### config.mk
export PLATFORM = ihp-sg13g2
export DESIGN_NAME = msdap_frame_tx
export DESIGN_NICKNAME = d
export VERILOG_FILES = /design/src/rtl/msdap_frame_tx.sv
export SDC_FILE = /design/constraint.sdc
export NUM_CORES = 1
export LEC_CHECK = 0
export ABC_AREA = 1
export BUFFER_PORTS_ARGS = -buffer_cell sg13g2_buf_4
export CORE_MARGIN = 18
export CORE_UTILIZATION = 53
export DETAILED_ROUTE_END_ITERATION = 6
export PLACE_DENSITY = 0.77
export SLEW_MARGIN = 20
export SYNTH_ARGS = -nofsm -noshare
export SYNTH_HDL_FRONTEND = slang
export SYNTH_SLANG_ARGS = --single-unit
### constraint.sdc
create_clock -name Dclk -period 1.55 [get_ports Dclk]
set_input_delay 0.2325 -clock Dclk [delete_from_list [all_inputs] [get_ports Dclk]]
set_output_delay 0.2325 -clock Dclk [all_outputs]
set_load 0.01 [all_outputs]
### src/rtl/msdap_frame_tx.sv
`default_nettype none
// ============================================================================
// Module      : msdap_frame_tx
// Description : Multi-channel serial frame transmitter for the MSDAP serial
//               input port. Sequences the Rj, coefficient and data load
//               phases and serialises one parallel word per frame, MSB first,
//               with Frame marking the MSB bit.
//
// Ports
//   Dclk          bit clock, one serial bit per rising edge
//   Reset_n       asynchronous active-low reset
//   start         one-cycle pulse, begins a load sequence from IDLE
//   skip_cfg      sampled with start; 1 = go straight to the data phase
//   dut_in_ready  MSDAP InReady; releases the wait state
//   word_valid    upstream word available
//   word_data     channel c in bits [c*FRAME_W +: FRAME_W]
//   word_rst      data-phase only: pulse Reset_out during this frame
//   word_ready    word taken when word_valid & word_ready
//   Frame         high during the MSB bit of each frame
//   Input         serial data, one bit per channel
//   Reset_out     in-band reset pulse, one bit cycle at bit RST_BIT
//   phase         0 idle/wait, 1 Rj, 2 coefficients, 3 data
//   underrun      sticky, set when a frame boundary finds no word
//
// Revision    : 1.0  initial release
// ============================================================================
module msdap_frame_tx #(
    parameter int CHANNELS   = 2,
    parameter int FRAME_W    = 16,
    parameter int RJ_WORDS   = 16,
    parameter int RJ_BITS    = 8,
    parameter int COEF_WORDS = 512,
    parameter int COEF_BITS  = 9,
    parameter int RST_BIT    = 13
) (
    input  logic                        Dclk,
    input  logic                        Reset_n,
    input  logic                        start,
    input  logic                        skip_cfg,
    input  logic                        dut_in_ready,
    input  logic                        word_valid,
    input  logic [CHANNELS*FRAME_W-1:0] word_data,
    input  logic                        word_rst,
    output logic                        word_ready,
    output logic                        Frame,
    output logic [CHANNELS-1:0]         Input,
    output logic                        Reset_out,
    output logic [1:0]                  phase,
    output logic                        underrun
);

    localparam int c_max_words = (RJ_WORDS > COEF_WORDS) ? RJ_WORDS : COEF_WORDS;
    localparam int c_wcnt_w    = (c_max_words > 1) ? $clog2(c_max_words) : 1;
    localparam int c_bcnt_w    = (FRAME_W > 1) ? $clog2(FRAME_W) : 1;

    localparam logic [c_bcnt_w-1:0] c_bit_msb   = c_bcnt_w'(FRAME_W - 1);
    localparam logic [c_bcnt_w-1:0] c_bit_rst   = c_bcnt_w'(RST_BIT);
    localparam logic [c_wcnt_w-1:0] c_rj_last   = c_wcnt_w'(RJ_WORDS - 1);
    localparam logic [c_wcnt_w-1:0] c_coef_last = c_wcnt_w'(COEF_WORDS - 1);
    localparam logic [FRAME_W-1:0]  c_rj_mask   = FRAME_W'((64'd1 << RJ_BITS) - 64'd1);
    localparam logic [FRAME_W-1:0]  c_coef_mask = FRAME_W'((64'd1 << COEF_BITS) - 64'd1);

    // Low two bits of the state code are the phase output, so phase is a
    // direct register slice.
    localparam logic [2:0] c_st_idle = 3'b000;
    localparam logic [2:0] c_st_wait = 3'b100;
    localparam logic [2:0] c_st_rj   = 3'b001;
    localparam logic [2:0] c_st_coef = 3'b010;
    localparam logic [2:0] c_st_data = 3'b011;

    logic [2:0]          r_state;
    logic                r_skip;
    logic                r_word_ready;
    logic                r_active;
    logic [c_bcnt_w-1:0] r_bitcnt;
    logic [c_wcnt_w-1:0] r_wcnt;
    logic                r_last;
    logic                r_frame;
    logic                r_rst_pend;
    logic                r_reset_out;
    logic                r_underrun;

    logic                w_in_phase;
    logic                w_accept;
    logic                w_boundary;
    logic                w_phase_end;
    logic [2:0]          w_next_state;
    logic [2:0]          w_cur_state;
    logic [c_wcnt_w-1:0] w_wcnt_base;
    logic                w_last_word;
    logic                w_shift;
    logic                w_clear;
    logic                w_rst_en;
    logic [c_bcnt_w-1:0] w_bit_dec;
    logic [FRAME_W-1:0]  w_mask;

    // A word accepted on the last bit of a phase's final frame already
    // belongs to the following phase, so masking and word counting use the
    // phase that will be current after this edge (w_cur_state).
    always_comb begin
        w_in_phase   = (r_state == c_st_rj) || (r_state == c_st_coef) ||
                       (r_state == c_st_data);
        w_accept     = w_in_phase && r_word_ready && word_valid;
        w_boundary   = r_active && (r_bitcnt == '0);
        w_phase_end  = w_boundary && r_last;
        w_next_state = (r_state == c_st_rj) ? c_st_coef : c_st_data;
        w_cur_state  = w_phase_end ? w_next_state : r_state;
        w_wcnt_base  = w_phase_end ? '0 : r_wcnt;
        w_last_word  = ((w_cur_state == c_st_rj)   && (w_wcnt_base == c_rj_last)) ||
                       ((w_cur_state == c_st_coef) && (w_wcnt_base == c_coef_last));
        w_shift      = w_in_phase && !w_accept && r_active && (r_bitcnt != '0);
        w_clear      = w_in_phase && !w_accept && !w_shift;
        w_rst_en     = (w_cur_state == c_st_data) && word_rst;
        w_bit_dec    = r_bitcnt - c_bcnt_w'(1);
        if (w_cur_state == c_st_rj) begin
            w_mask = c_rj_mask;
        end else if (w_cur_state == c_st_coef) begin
            w_mask = c_coef_mask;
        end else begin
            w_mask = '1;
        end
    end

    // Control and sequencing
    always_ff @(posedge Dclk or negedge Reset_n) begin
        if (!Reset_n) begin
            r_state      <= c_st_idle;
            r_skip       <= 1'b0;
            r_word_ready <= 1'b0;
            r_active     <= 1'b0;
            r_bitcnt     <= '0;
            r_wcnt       <= '0;
            r_last       <= 1'b0;
            r_frame      <= 1'b0;
            r_rst_pend   <= 1'b0;
            r_reset_out  <= 1'b0;
            r_underrun   <= 1'b0;
        end else begin
            case (r_state)
                c_st_idle: begin
                    if (start) begin
                        r_skip  <= skip_cfg;
                        r_state <= c_st_wait;
                    end
                end
                c_st_wait: begin
                    if (dut_in_ready) begin
                        r_state      <= r_skip ? c_st_data : c_st_rj;
                        r_word_ready <= 1'b1;
                    end
                end
                c_st_rj, c_st_coef, c_st_data: begin
                    if (w_phase_end) begin
                        r_state <= w_next_state;
                        r_last  <= 1'b0;
                        r_wcnt  <= '0;
                    end
                    if (w_accept) begin
                        r_active     <= 1'b1;
                        r_bitcnt     <= c_bit_msb;
                        r_frame      <= 1'b1;
                        r_word_ready <= 1'b0;
                        r_rst_pend   <= w_rst_en;
                        r_reset_out  <= w_rst_en && (c_bit_msb == c_bit_rst);
                        // The data phase has no length, so its words are not counted.
                        if (w_cur_state != c_st_data) begin
                            r_wcnt <= w_wcnt_base + c_wcnt_w'(1);
                            r_last <= w_last_word;
                        end
                    end else if (w_shift) begin
                        r_bitcnt     <= w_bit_dec;
                        r_frame      <= 1'b0;
                        r_word_ready <= (w_bit_dec == '0);
                        r_reset_out  <= r_rst_pend && (w_bit_dec == c_bit_rst);
                    end else begin
                        // Boundary or gap with no word: idle the lines and keep
                        // offering word_ready every cycle until one arrives.
                        r_active     <= 1'b0;
                        r_frame      <= 1'b0;
                        r_rst_pend   <= 1'b0;
                        r_reset_out  <= 1'b0;
                        r_word_ready <= 1'b1;
                        r_underrun   <= 1'b1;
                    end
                end
                default: begin
                    r_state <= c_st_idle;
                end
            endcase
        end
    end

    // Per-channel shift registers; r_sh holds the bits still to be sent,
    // left-aligned, while r_bit is the bit currently on the line.
    generate
        for (genvar g = 0; g < CHANNELS; g++) begin : g_ch
            logic [FRAME_W-1:0] w_word;
            logic [FRAME_W-1:0] r_sh;
            logic               r_bit;

            assign w_word = word_data[g*FRAME_W +: FRAME_W] & w_mask;

            always_ff @(posedge Dclk or negedge Reset_n) begin
                if (!Reset_n) begin
                    r_sh  <= '0;
                    r_bit <= 1'b0;
                end else if (w_accept) begin
                    r_bit <= w_word[FRAME_W-1];
                    r_sh  <= {w_word[FRAME_W-2:0], 1'b0};
                end else if (w_shift) begin
                    r_bit <= r_sh[FRAME_W-1];
                    r_sh  <= {r_sh[FRAME_W-2:0], 1'b0};
                end else if (w_clear) begin
                    r_bit <= 1'b0;
                    r_sh  <= '0;
                end
            end

            assign Input[g] = r_bit;
        end
    endgenerate

    assign word_ready = r_word_ready;
    assign Frame      = r_frame;
    assign Reset_out  = r_reset_out;
    assign phase      = r_state[1:0];
    assign underrun   = r_underrun;

endmodule
`default_nettype wire

==> metrics.csv, run 1 <==
stage;metric;value;unit
status;status;complete, no violations;
pwr;NetSw;1.11;mW
sta;number of setup violations in the final report;0;
finish;area grow syn2layout;19.3;%
finish;Multi-input gate area;1870;um^2
synth;Syn Std Cell Area;4960;um^2
sta;Setup TNS Final;0;ns
sta;pins over their fanout limit;0;
critical_path;CP max-delay cell;dfrbpq_1;
synth;Cell variety after synth;21;
routing;wire per inst;22.4;um
sta;Clock Skews;0.00370;ns
critical_path;Crit. End Element;register;
pwr;Seq pwr share;64.6;%
grt;number of global-route vias before repair;2544;
die;Rows;25;
finish;Reg area;2740;um^2
finish;nets;439;
die;# Taps;0;
critical_path;WP data arrival;1.50;ns
critical_path;worst setup path start;r_bitcnt[0]$_DFFE_PN0P_;
die;area of the core;9120;um^2
routing;Initial DRC Count;175;
pwr;Sw Ratio;25.1;%
grt;largest net degree at the start of global routing;9;
routing;final WL;8910;um
grt;first-pass GRT wire length;14800;um
critical_path;flop-to-flop setup slack;0.16;ns
routing;drt pass-1 iters;4;
die;Die Ht;133;um
routing;Final ANT Viol Nets;0;
sta;worst slew pin tran;0.318;ns
grt;initial antenna violation count;0;
synth;post-synthesis sequential area ratio;55.3;%
critical_path;cells along the critical path;nor3_1 -> nand4_1 -> buf_2 -> buf_1 -> nand2b_1 -> buf_1 -> nand4_1 -> nand3_1;
cts;Num CTS Buffers;9;
pwr;Clock power frac;11.2;%
routing;vias;2394;
cts;root buf cell;buf_4;
finish;number of fillers in the final layout;490;
hold_path;worst hold path type;in -> reg;
routing;DRC;0;
die;chip width;133;um
grt;Total GRT Usage;7.30;%
cts;CTS Buffer Depth;2;
routing;via/cell ratio;6.02;
cts;Clock Latency Late Sink;0.23;ns
pwr;Comb power frac;24.2;%
cts;H-tree depth;3;
sta;Hold Vio Cnt, Final;0;
synth;Yosys Warn Count;1;
grt;global route overflow;0;
sta;slew margin rel.;87.3;%
hold_path;Hold Startpoint;word_data[0];
critical_path;WS Path Type;reg -> reg;
cts;Resized cells post-CTS;0;
sta;RSZ-0062 raised after global routing;true;
pwr;pwr/cell area;751;nW/um^2
sta;Slew Viols, Final;0;
critical_path;max incr delay on CP;0.23;ns
pwr;Peak VDD IR;14.3;mV
pwr;P_int;3.33;mW
critical_path;Crit Reg-Reg Startpoint;r_bitcnt[0]$_DFFE_PN0P_;
critical_path;top cell family by delay on the critical path;simple AND/OR/NAND/NOR gates;
synth;Syn Area/Cell;15.4;um^2
synth;Synth Register Bits;56;
pwr;leakage;228;nW
place;routability cong.;0.487;
critical_path;startpoint types;register;
pwr;Tot Pwr;4.45;mW
sta;Fmax;0.719;GHz
cts;Post-CTS Setup Bufs;0;
critical_path;CP Max Fanout;8;
critical_path;critical path required time;1.66;ns
cts;clock slew at reported path FFs;0.05;ns
place;# port buffers;46;
finish;share of cells above drive strength 1;16.6;%
cts;Clock Sinks;56;
sta;Tmin final;1.39;ns
sta;Worst Hold Margin;0.163;ns
critical_path;CP bufs+invs;3;
cts;TritonCTS clock tree;built;
synth;Synth Net Count;361;
die;Initial Util;54.4;%
finish;Diodes inserted;0;
flow_run;Max Cap Violations;0;
die;die footprint;17600;um^2
synth;synthesized netlist cell count;322;
cts;hold_buf cts;0;
sta;crit share post-route;89.7;%
place;DP Wirelength;7030;um
die;IO Count;47;
[cell usage in the layout, fill, tap and decap left out, drive strengths merged]
cell    instances
nand4          20
mux2            1
nand2b          2
o21ai          31
a21o            1
nand2          63
nor2           22
xnor2           5
dfrbpq         56
a22oi          17
nand3          31
inv            39
a21oi           8
buf            95
nor3            5
nor2b           2
[synth_stat cells]
cell      instances  share of area (%)
nor2_1           18                2.6
dfrbpq_1         56                 55
nor2_2            4               0.88
nor3_1            4               0.73
mux2_1            1               0.37
a21o_1            1               0.26
nand2_2           1               0.22
nor3_2            1               0.33
nor2b_1           2               0.37
nand3_1          31                5.7
xnor2_1           5                1.5
buf_1            17                2.5
buf_2             2               0.37
a21oi_1           8                1.5
inv_2             1               0.15
o21ai_1          31                5.7
nand4_1          20                4.4
nand2b_1          2               0.37
a22oi_1          17                3.7
nand2_1          62                9.1
inv_1            38                4.2
[through the flow]
step                instance area, um^2  instances  util (%)  setup slack, ns
floorplan                          4960        322         -            0.333
global placement                   5760        386      63.2            0.170
detailed placement                 5770        387      63.3            0.166
CTS                                5900        396      64.7            0.150
global route                       5920        398      65.0         -0.00195
finish                             5920        398      65.0            0.159
[kinds of logic after synthesis]
kind of cell	Yosys count	share of synthesized area, %
AOI/OAI and AO/OA	57	11.1
xor gates and xnor gates	5	1.46
buffers and inverters	58	7.16
DFF	56	55.3
muxes	1	0.366
and+or+nand+nor	145	24.6
[sequential cells by signal, indices dropped and copies added, names as in the netlist, 2 cells and up]
| signal | cells |
|---|---|
| r_bitcnt | 4 |
| r_wcnt | 9 |
| r_state | 3 |
| g_ch.r_sh | 30 |
| g_ch.r_bit | 2 |
[routing by layer]
layer   vias up  GRT usage (%)  wire length (um)
Metal1     1276              -                 -
Metal4        0              0               215
Metal2     1075           18.5              4840
Metal3       43           11.6              3860
Metal5        -              0                 0
[tightest hold or removal path, cell delays in order]
cell and delay (ns):
buf_4 0.06, nand2_1 0.03, o21ai_1 0.04
[path summary, 6_finish.rpt]
path	endpoint	cells after the start
setup / recovery	g_ch[0].r_sh[11]$_DFFE_PN0P_	8
hold / removal	g_ch[0].r_sh[1]$_DFFE_PN0P_	3
setup reg to reg	g_ch[0].r_sh[11]$_DFFE_PN0P_	8
hold reg to reg	underrun$_DFFE_PN0P_	1
max in group asynchronous	g_ch[0].r_sh[4]$_DFFE_PN0P_	4
min in group asynchronous	g_ch[1].r_sh[11]$_DFFE_PN0P_	1
[power by group through the flow]
stage | Combinational [mW] | Clock, mW | Sequential (mW)
global route | 1.22 | 0.567 | 2.91
finish | 1.08 | 0.498 | 2.87
detailed placement | 1.06 | 0 | 2.90
floorplan | 0.720 | 0 | 2.84
global placement | 1.03 | 0 | 2.89
CTS | 1.07 | 0.512 | 2.87
[layout make-up]
class	count	area share [%]
Clock buffer	9	2.21
Inverter	39	3.61
Multi-Input combinational cell	208	31.5
Sequential cell	56	46.3
Timing Repair Buffer	86	16.4
Power figures use the tool's default switching activity.
==> run 2, diff against run 1 <==
- BUFFER_PORTS_ARGS: -buffer_cell sg13g2_buf_4 -> not set
- DONT_BUFFER_PORTS: not set -> 1
- PLACE_DENSITY: 0.77 -> 0.71
==> run 2 against run 1 <==
Routed wire length decreased by 5.7%. Clock power increased by 2%. Final area decreased by 12%. Cell count decreased by 14%. Count of clock-buffer cells in the layout unchanged. First-iteration DRC count decreased by 39%. Maximum frequency increased by 1.1%. Worst hold slack got worse by 0.064 ns. Die area unchanged. Sequential cell count unchanged. Non-clock buffer count decreased by 57. Critical path type unchanged. Critical endpoint is now g_ch[0].r_sh[14]$_DFFE_PN0P_.
==> metrics.csv, run 2 (synthesis results as in run 1) <==
stage;metric;value;unit;change
routing;vias;2190;;-8.5%
die;# Taps;0;;unchanged
finish;cell area after layout;5190;um^2;-12%
routing;via/cell ratio;6.42;;+6.8%
sta;Slew Viols, Final;0;;unchanged
routing;routed wl Metal4;160;um;-26%
finish;nets;382;;-13%
place;DP Wirelength;6230;um;-11%
sta;Setup TNS Final;0;ns;unchanged
cts;root buf cell;buf_4;;
routing;drt pass-1 iters;6;;+2
flow_run;Max Cap Violations;0;;unchanged
hold_path;worst hold path type;in -> async;;
finish;most frequent cells in the layout;nand2_1, dfrbpq_1, inv_1;;
sta;Clock Skews;0.00600;ns;+0.00230 ns
critical_path;CP Max Fanout;7;;-1
cts;TritonCTS clock tree;built;;
grt;number of global-route vias before repair;2224;;-13%
routing;Final ANT Viol Nets;0;;unchanged
critical_path;WP data arrival;1.49;ns;about the same
cts;hold_buf cts;0;;unchanged
finish;commonest non-fill, non-tap cell in the layout;nand2_1;;
cts;Clock Latency Late Sink;0.23;ns;about the same
routing;Max Used Layer;Metal4;;
cts;Num CTS Buffers;9;;unchanged
sta;slew margin rel.;87.4;%;+0.091 points
finish;Finished Layout Cells;341;;-14%
die;chip width;133;um;unchanged
sta;RSZ-0062 raised after global routing;false;;
routing;DRT Metal2 WL;4460;um;-7.8%
cts;CTS Buffer Depth;2;;unchanged
grt;global route overflow;0;;unchanged
grt;first-pass GRT wire length;13500;um;-8.7%
die;die footprint;17600;um^2;unchanged
critical_path;WS Path Type;reg -> reg;;
grt;Total GRT Usage;6.83;%;-0.47 points
pwr;pwr/cell area;831;nW/um^2;+11%
sta;worst slew pin tran;0.316;ns;-0.00228 ns
sta;Fmax;0.727;GHz;+1.1%
sta;pins over their fanout limit;0;;unchanged
place;post-placement cell area;5040;um^2;-13%
finish;biggest regs;g_ch.r_sh: 30 flops, r_wcnt: 9 flops, r_bitcnt: 4 flops;;
status;status;complete, no violations;;
place;# port buffers;0;;-100%
critical_path;top cell family by delay on the critical path;simple AND/OR/NAND/NOR gates;;
routing;DRC;0;;unchanged
die;Die Ht;133;um;unchanged
finish;Diodes inserted;0;;unchanged
die;area of the core;9120;um^2;unchanged
finish;share of cells above drive strength 1;6.45;%;-10 points
finish;number of fillers in the final layout;502;;+2.4%
critical_path;CP bufs+invs;3;;unchanged
sta;Hold Vio Cnt, Final;0;;unchanged
cts;clock slew at reported path FFs;0.05;ns;about the same
sta;number of setup violations in the final report;0;;unchanged
pwr;leakage;265;nW;+16%
finish;Largest Register;g_ch.r_sh;;
routing;final WL;8400;um;-5.7%
grt;initial antenna violation count;0;;unchanged
die;IO Count;47;;unchanged
cts;H-tree depth;3;;unchanged
critical_path;max incr delay on CP;0.23;ns;about the same
finish;fin util;57.0;%;-8.0 points
finish;area grow syn2layout;4.64;%;
die;Initial Util;54.4;%;unchanged
finish;max reg flops;30;;unchanged
critical_path;cells along the critical path;nor3_1 -> nand4_1 -> buf_1 -> o21ai_1 -> nand3_1 -> buf_4 -> buf_1 -> nand4_1 -> nand3_1;;
critical_path;startpoint types;register;;
routing;wire per inst;24.6;um;+10%
cts;Clock Sinks;56;;unchanged
sta;crit share post-route;88.8;%;-0.98 points
routing;Metal3 wire length;3780;um;-2.0%
die;Rows;25;;unchanged
critical_path;CP max-delay cell;dfrbpq_1;;
critical_path;flop-to-flop setup slack;0.17;ns;+0.02 ns
pwr;Peak VDD IR;8.34;mV;-42%
critical_path;critical path required time;1.66;ns;about the same
sta;Worst Hold Margin;0.0999;ns;-0.0636 ns
sta;Tmin final;1.38;ns;-0.0152 ns
place;Placed Cells;330;;-15%
critical_path;Crit. End Element;register;;
place;routability cong.;0.477;;-2.1%
grt;largest net degree at the start of global routing;57;;+48
routing;Initial DRC Count;107;;-39%
run 2: changes by cell type in the layout (fill, tap and decap cells not counted):
cell   change
buf_1     -13
buf_8      +1
buf_2      +1
buf_4     -46
run 2: layout make-up:
cell class / instances / area (um^2) / share of cell area (%)
Multi-Input combinational cell: 208 / 1870 / 35.9
Sequential cell: 56 / 2740 / 52.8
Timing Repair Buffer: 29 / 241 / 4.65
Inverter: 39 / 214 / 4.12
Clock buffer: 9 / 131 / 2.51
run 2: path summary, 6_finish.rpt:
kind                                    startpoint  cells after the start                            to
min in group Dclk                    word_data[16]                      2   g_ch[1].r_sh[1]$_DFFE_PN0P_
max                        r_bitcnt[0]$_DFFE_PN0P_                      9  g_ch[0].r_sh[14]$_DFFE_PN0P_
max reg2reg                r_bitcnt[0]$_DFFE_PN0P_                      9  g_ch[0].r_sh[14]$_DFFE_PN0P_
min reg2reg                 r_rst_pend$_DFFE_PN0P_                      2        r_rst_pend$_DFFE_PN0P_
max in group asynchronous                  Reset_n                      0       r_bitcnt[1]$_DFFE_PN0P_
min                                        Reset_n                      0         r_wcnt[0]$_DFFE_PN0P_
run 2: power by group:
part	internal (mW)	total (mW)	switching [mW]
logic	0.357	0.940	0.583
registers	2.67	2.87	0.195
clock network	0.214	0.509	0.294
run 2: through the flow:
stage               worst slack, ns  power [mW]
floorplan                     0.333        3.56
global placement              0.157        3.80
detailed placement            0.146        3.83
CTS                           0.138        4.32
global route                0.00363        4.55
finish                        0.174        4.31
run 2: metal layers:
| metal | track usage (%) | up-vias |
|---|---|---|
| Metal5 | 0 | - |
| Metal4 | 0 | 0 |
| Metal3 | 10.6 | 40 |
| Metal1 | - | 1160 |
| Metal2 | 17.6 | 990 |
run 2: what timing repair did:
item | in CTS | in global routing
setup endpoints to repair | 0 | 11
setup buffers | 0 | 2
resized for setup | 0 | 1
run 2: worst register-to-register path: stages, from the launching register on:
cell and delay, ns:
dfrbpq_1 0.23, nor3_1 0.17, nand4_1 0.21, buf_1 0.11, o21ai_1 0.06, nand3_1 0.12, buf_4 0.10, buf_1 0.12
nand4_1 0.07, nand3_1 0.07
==> run 3, diff against run 2 <==
- ABC_AREA: 1 -> not set
- GPL_TIMING_DRIVEN: not set -> 0
==> run 3 against run 2 <==
Global-route usage rose by 1.0 points. Combinational power fell by 40%. Die area rose by 3.2%. Sequential cell count did not move. Clock power barely moved. Cell count rose by 6.2%. Critical path depth rose by 2. Non-clock buffer count rose by 23. Routed wire length rose by 18%. Worst setup slack got worse by 0.071 ns.
==> metrics.csv, run 3 <==
stage;metric;value;unit;change
place;post-placement cell area;5320;um^2;+5.6%
die;die footprint;18200;um^2;+3.2%
place;DP Wirelength;7470;um;+20%
die;Rows;25;;unchanged
die;IO Count;47;;unchanged
pwr;leakage;255;nW;-3.7%
synth;Cell variety after synth;32;;+52%
synth;Syn Area/Cell;15.9;um^2;+2.9%
finish;number of fillers in the final layout;512;;+2.0%
pwr;Tot Pwr;3.72;mW;-14%
synth;Synth Flop Type;dfrbpq_1;;
finish;Multi-input gate area;2170;um^2;+16%
routing;wire per inst;27.4;um;+11%
cts;clock slew at reported path FFs;0.06;ns;about the same
sta;Slew Viols, Final;0;;unchanged
critical_path;CP max-delay cell;dfrbpq_1;;
cts;CTS Buffer Depth;2;;unchanged
finish;biggest regs;g_ch.r_sh: 30 flops, r_wcnt: 9 flops, r_bitcnt: 4 flops;;
critical_path;cells along the critical path;buf_8 -> buf_2 -> or2_2 -> nand2_2 -> buf_4 -> buf_4 -> buf_2 -> buf_4 -> buf_2 -> buf_4 -> o21ai_1;;
routing;Initial DRC Count;145;;+36%
finish;area grow syn2layout;7.03;%;
critical_path;WS Path Type;reg -> reg;;
grt;number of global-route vias before repair;2510;;+13%
finish;max reg flops;30;;unchanged
sta;crit share post-route;93.4;%;+4.6 points
cts;Clock Sinks;56;;unchanged
critical_path;CP Max Fanout;8;;+1
critical_path;startpoint types;register;;
cts;Num CTS Buffers;9;;unchanged
flow_run;Max Cap Violations;0;;unchanged
grt;global route overflow;0;;unchanged
grt;largest net degree at the start of global routing;57;;unchanged
synth;post-synth top area cell;dfrbpq_1;;
critical_path;max incr delay on CP;0.20;ns;-0.03 ns
sta;Clock Skews;0.00844;ns;+0.00244 ns
die;chip width;135;um;+1.6%
synth;Yosys Warn Count;1;;unchanged
finish;Reg area;2740;um^2;unchanged
cts;root buf cell;buf_4;;
grt;first-pass GRT wire length;15900;um;+18%
critical_path;WP data arrival;1.57;ns;+0.08 ns
critical_path;critical path required time;1.67;ns;about the same
finish;cell area after layout;5550;um^2;+6.8%
hold_path;worst hold path type;in -> async;;
die;area of the core;9300;um^2;+2.0%
finish;nets;403;;+5.5%
critical_path;CP bufs+invs;8;;+5
finish;Largest Register;g_ch.r_sh;;
synth;post-synthesis sequential area ratio;52.9;%;-2.4 points
status;status;complete, no violations;;
synth;Synth top area share;52.9;%;-2.4 points
critical_path;Crit. End Element;register;;
finish;Finished Layout Cells;362;;+6.2%
synth;synth cell count leaders;dfrbpq_1, nand2_1, o21ai_1;;
sta;Setup TNS Final;0;ns;unchanged
routing;vias;2489;;+14%
synth;top post-synthesis cells by area;dfrbpq_1, nand2_1, o21ai_1;;
place;Placed Cells;346;;+4.8%
synth;Syn Std Cell Area;5190;um^2;+4.5%
sta;number of setup violations in the final report;0;;unchanged
grt;Total GRT Usage;7.86;%;+1.0 points
routing;drt pass-1 iters;4;;-2
synth;Synth Net Count;366;;+1.4%
die;Die Ht;135;um;+1.6%
grt;initial antenna violation count;0;;unchanged
sta;slew margin rel.;90.1;%;+2.7 points
routing;via/cell ratio;6.88;;+7.1%
cts;Clock Latency Late Sink;0.24;ns;about the same
synth;synthesized netlist cell count;327;;+1.6%
synth;Synth Register Bits;56;;unchanged
cts;hold_buf cts;0;;unchanged
finish;Diodes inserted;0;;unchanged
routing;DRC;0;;unchanged
routing;Final ANT Viol Nets;0;;unchanged
finish;most frequent cells in the layout;dfrbpq_1, nand2_1, buf_1;;
sta;pins over their fanout limit;0;;unchanged
place;routability cong.;0.489;;+2.5%
finish;share of cells above drive strength 1;7.46;%;+1.0 points
cts;H-tree depth;3;;unchanged
sta;worst slew pin tran;0.247;ns;-0.0681 ns
critical_path;Crit path top cell by count;buf_4;;
sta;Worst Hold Margin;0.0951;ns;-0.00482 ns
die;# Taps;0;;unchanged
sta;Fmax;0.691;GHz;-4.9%
sta;Hold Vio Cnt, Final;0;;unchanged
routing;final WL;9930;um;+18%
critical_path;top cell family by delay on the critical path;buffers and inverters;;
pwr;pwr/cell area;670;nW/um^2;-19%
die;Initial Util;55.8;%;+1.3 points
pwr;Peak VDD IR;8.07;mV;-3.2%
sta;RSZ-0062 raised after global routing;false;;
cts;TritonCTS clock tree;built;;
sta;Tmin final;1.45;ns;+0.0712 ns
place;# port buffers;0;;unchanged
==> run 3: changes by cell type after synthesis, moves of 6 or more <==
cell / previous run / this run
inv_1: 38 / 13
nand2_1: 62 / 56
nor2_1: 18 / 12
nand3_1: 31 / 39
o21ai_1: 31 / 40
nand4_1: 20 / 5
==> run 3: power by group <==
group	switching, mW	internal (mW)
clock	0.295	0.214
sequential	0.178	2.47
combinational	0.326	0.234
total	0.799	2.92
==> run 3: final cells by class <==
| cell class | instances | share of cell area (%) |
|---|---|---|
| Inverter | 13 | 1.27 |
| Timing Repair Buffer | 26 | 3.86 |
| Sequential cell | 56 | 49.4 |
| Buffer | 26 | 3.96 |
| Clock buffer | 9 | 2.35 |
| Multi-Input combinational cell | 232 | 39.1 |
==> run 3: per-stage QoR <==
| step | setup WS (ns) | utilization [%] |
|---|---|---|
| finish | 0.103 | 59.7 |
| global route | 0.00732 | 59.7 |
| CTS | 0.0163 | 58.9 |
| detailed placement | -0.329 | 57.2 |
| global placement | 0.218 | 55.8 |
| floorplan | 0.411 | - |
==> run 3: path summary, 6_finish.rpt <==
check | slack [ns] | cells after the start | startpoint | end
min reg2reg | 0.29 | 2 | g_ch[0].r_sh[3]$_DFFE_PN0P_ | g_ch[0].r_sh[3]$_DFFE_PN0P_
min | 0.1 | 0 | Reset_n | g_ch[1].r_sh[9]$_DFFE_PN0P_
max reg2reg | 0.10 | 11 | r_state[0]$_DFFE_PN0P_ | g_ch[1].r_sh[2]$_DFFE_PN0P_
max in group asynchronous | 1.42 | 0 | Reset_n | r_bitcnt[3]$_DFFE_PN0P_
max | 0.10 | 11 | r_state[0]$_DFFE_PN0P_ | g_ch[1].r_sh[2]$_DFFE_PN0P_
min in group Dclk | 0.10 | 2 | word_data[0] | g_ch[0].r_sh[1]$_DFFE_PN0P_
==> run 3: kinds of logic (layout without fill, tap and decap cells) <==
kind of cell    after synthesis  after routing  synth area share, %
compound gates               75             75                 14.3
xor+xnor                      3              3                0.840
buf+inv                      39             74                 5.56
flops                        56             56                 52.9
mux                           3              3                 1.05
simple gates                151            151                 25.4
==> run 3: layer usage <==
layer | wire length [um] | global-route usage [%]
Metal2 | 4910 | 19.2
Metal3 | 4650 | 12.9
Metal4 | 339 | 0
Metal5 | 25 | 0
==> run 3: worst register-to-register path: cells and delay by family, from the launching register on <==
| family | cells | stage delay (ns) |
|---|---|---|
| AOI/OAI and AO/OA | 1 | 0.07 |
| buffers and inverters | 8 | 0.85 |
| DFF | 1 | 0.20 |
| and+or+nand+nor | 2 | 0.21 |
==> run 3: timing repair <==
item / CTS / global route
cloned: 0 / 0
pin swaps: 1 / 3
setup buffers: 0 / 6
setup endpoints to repair: 23 / 35
resized for setup: 7 / 4
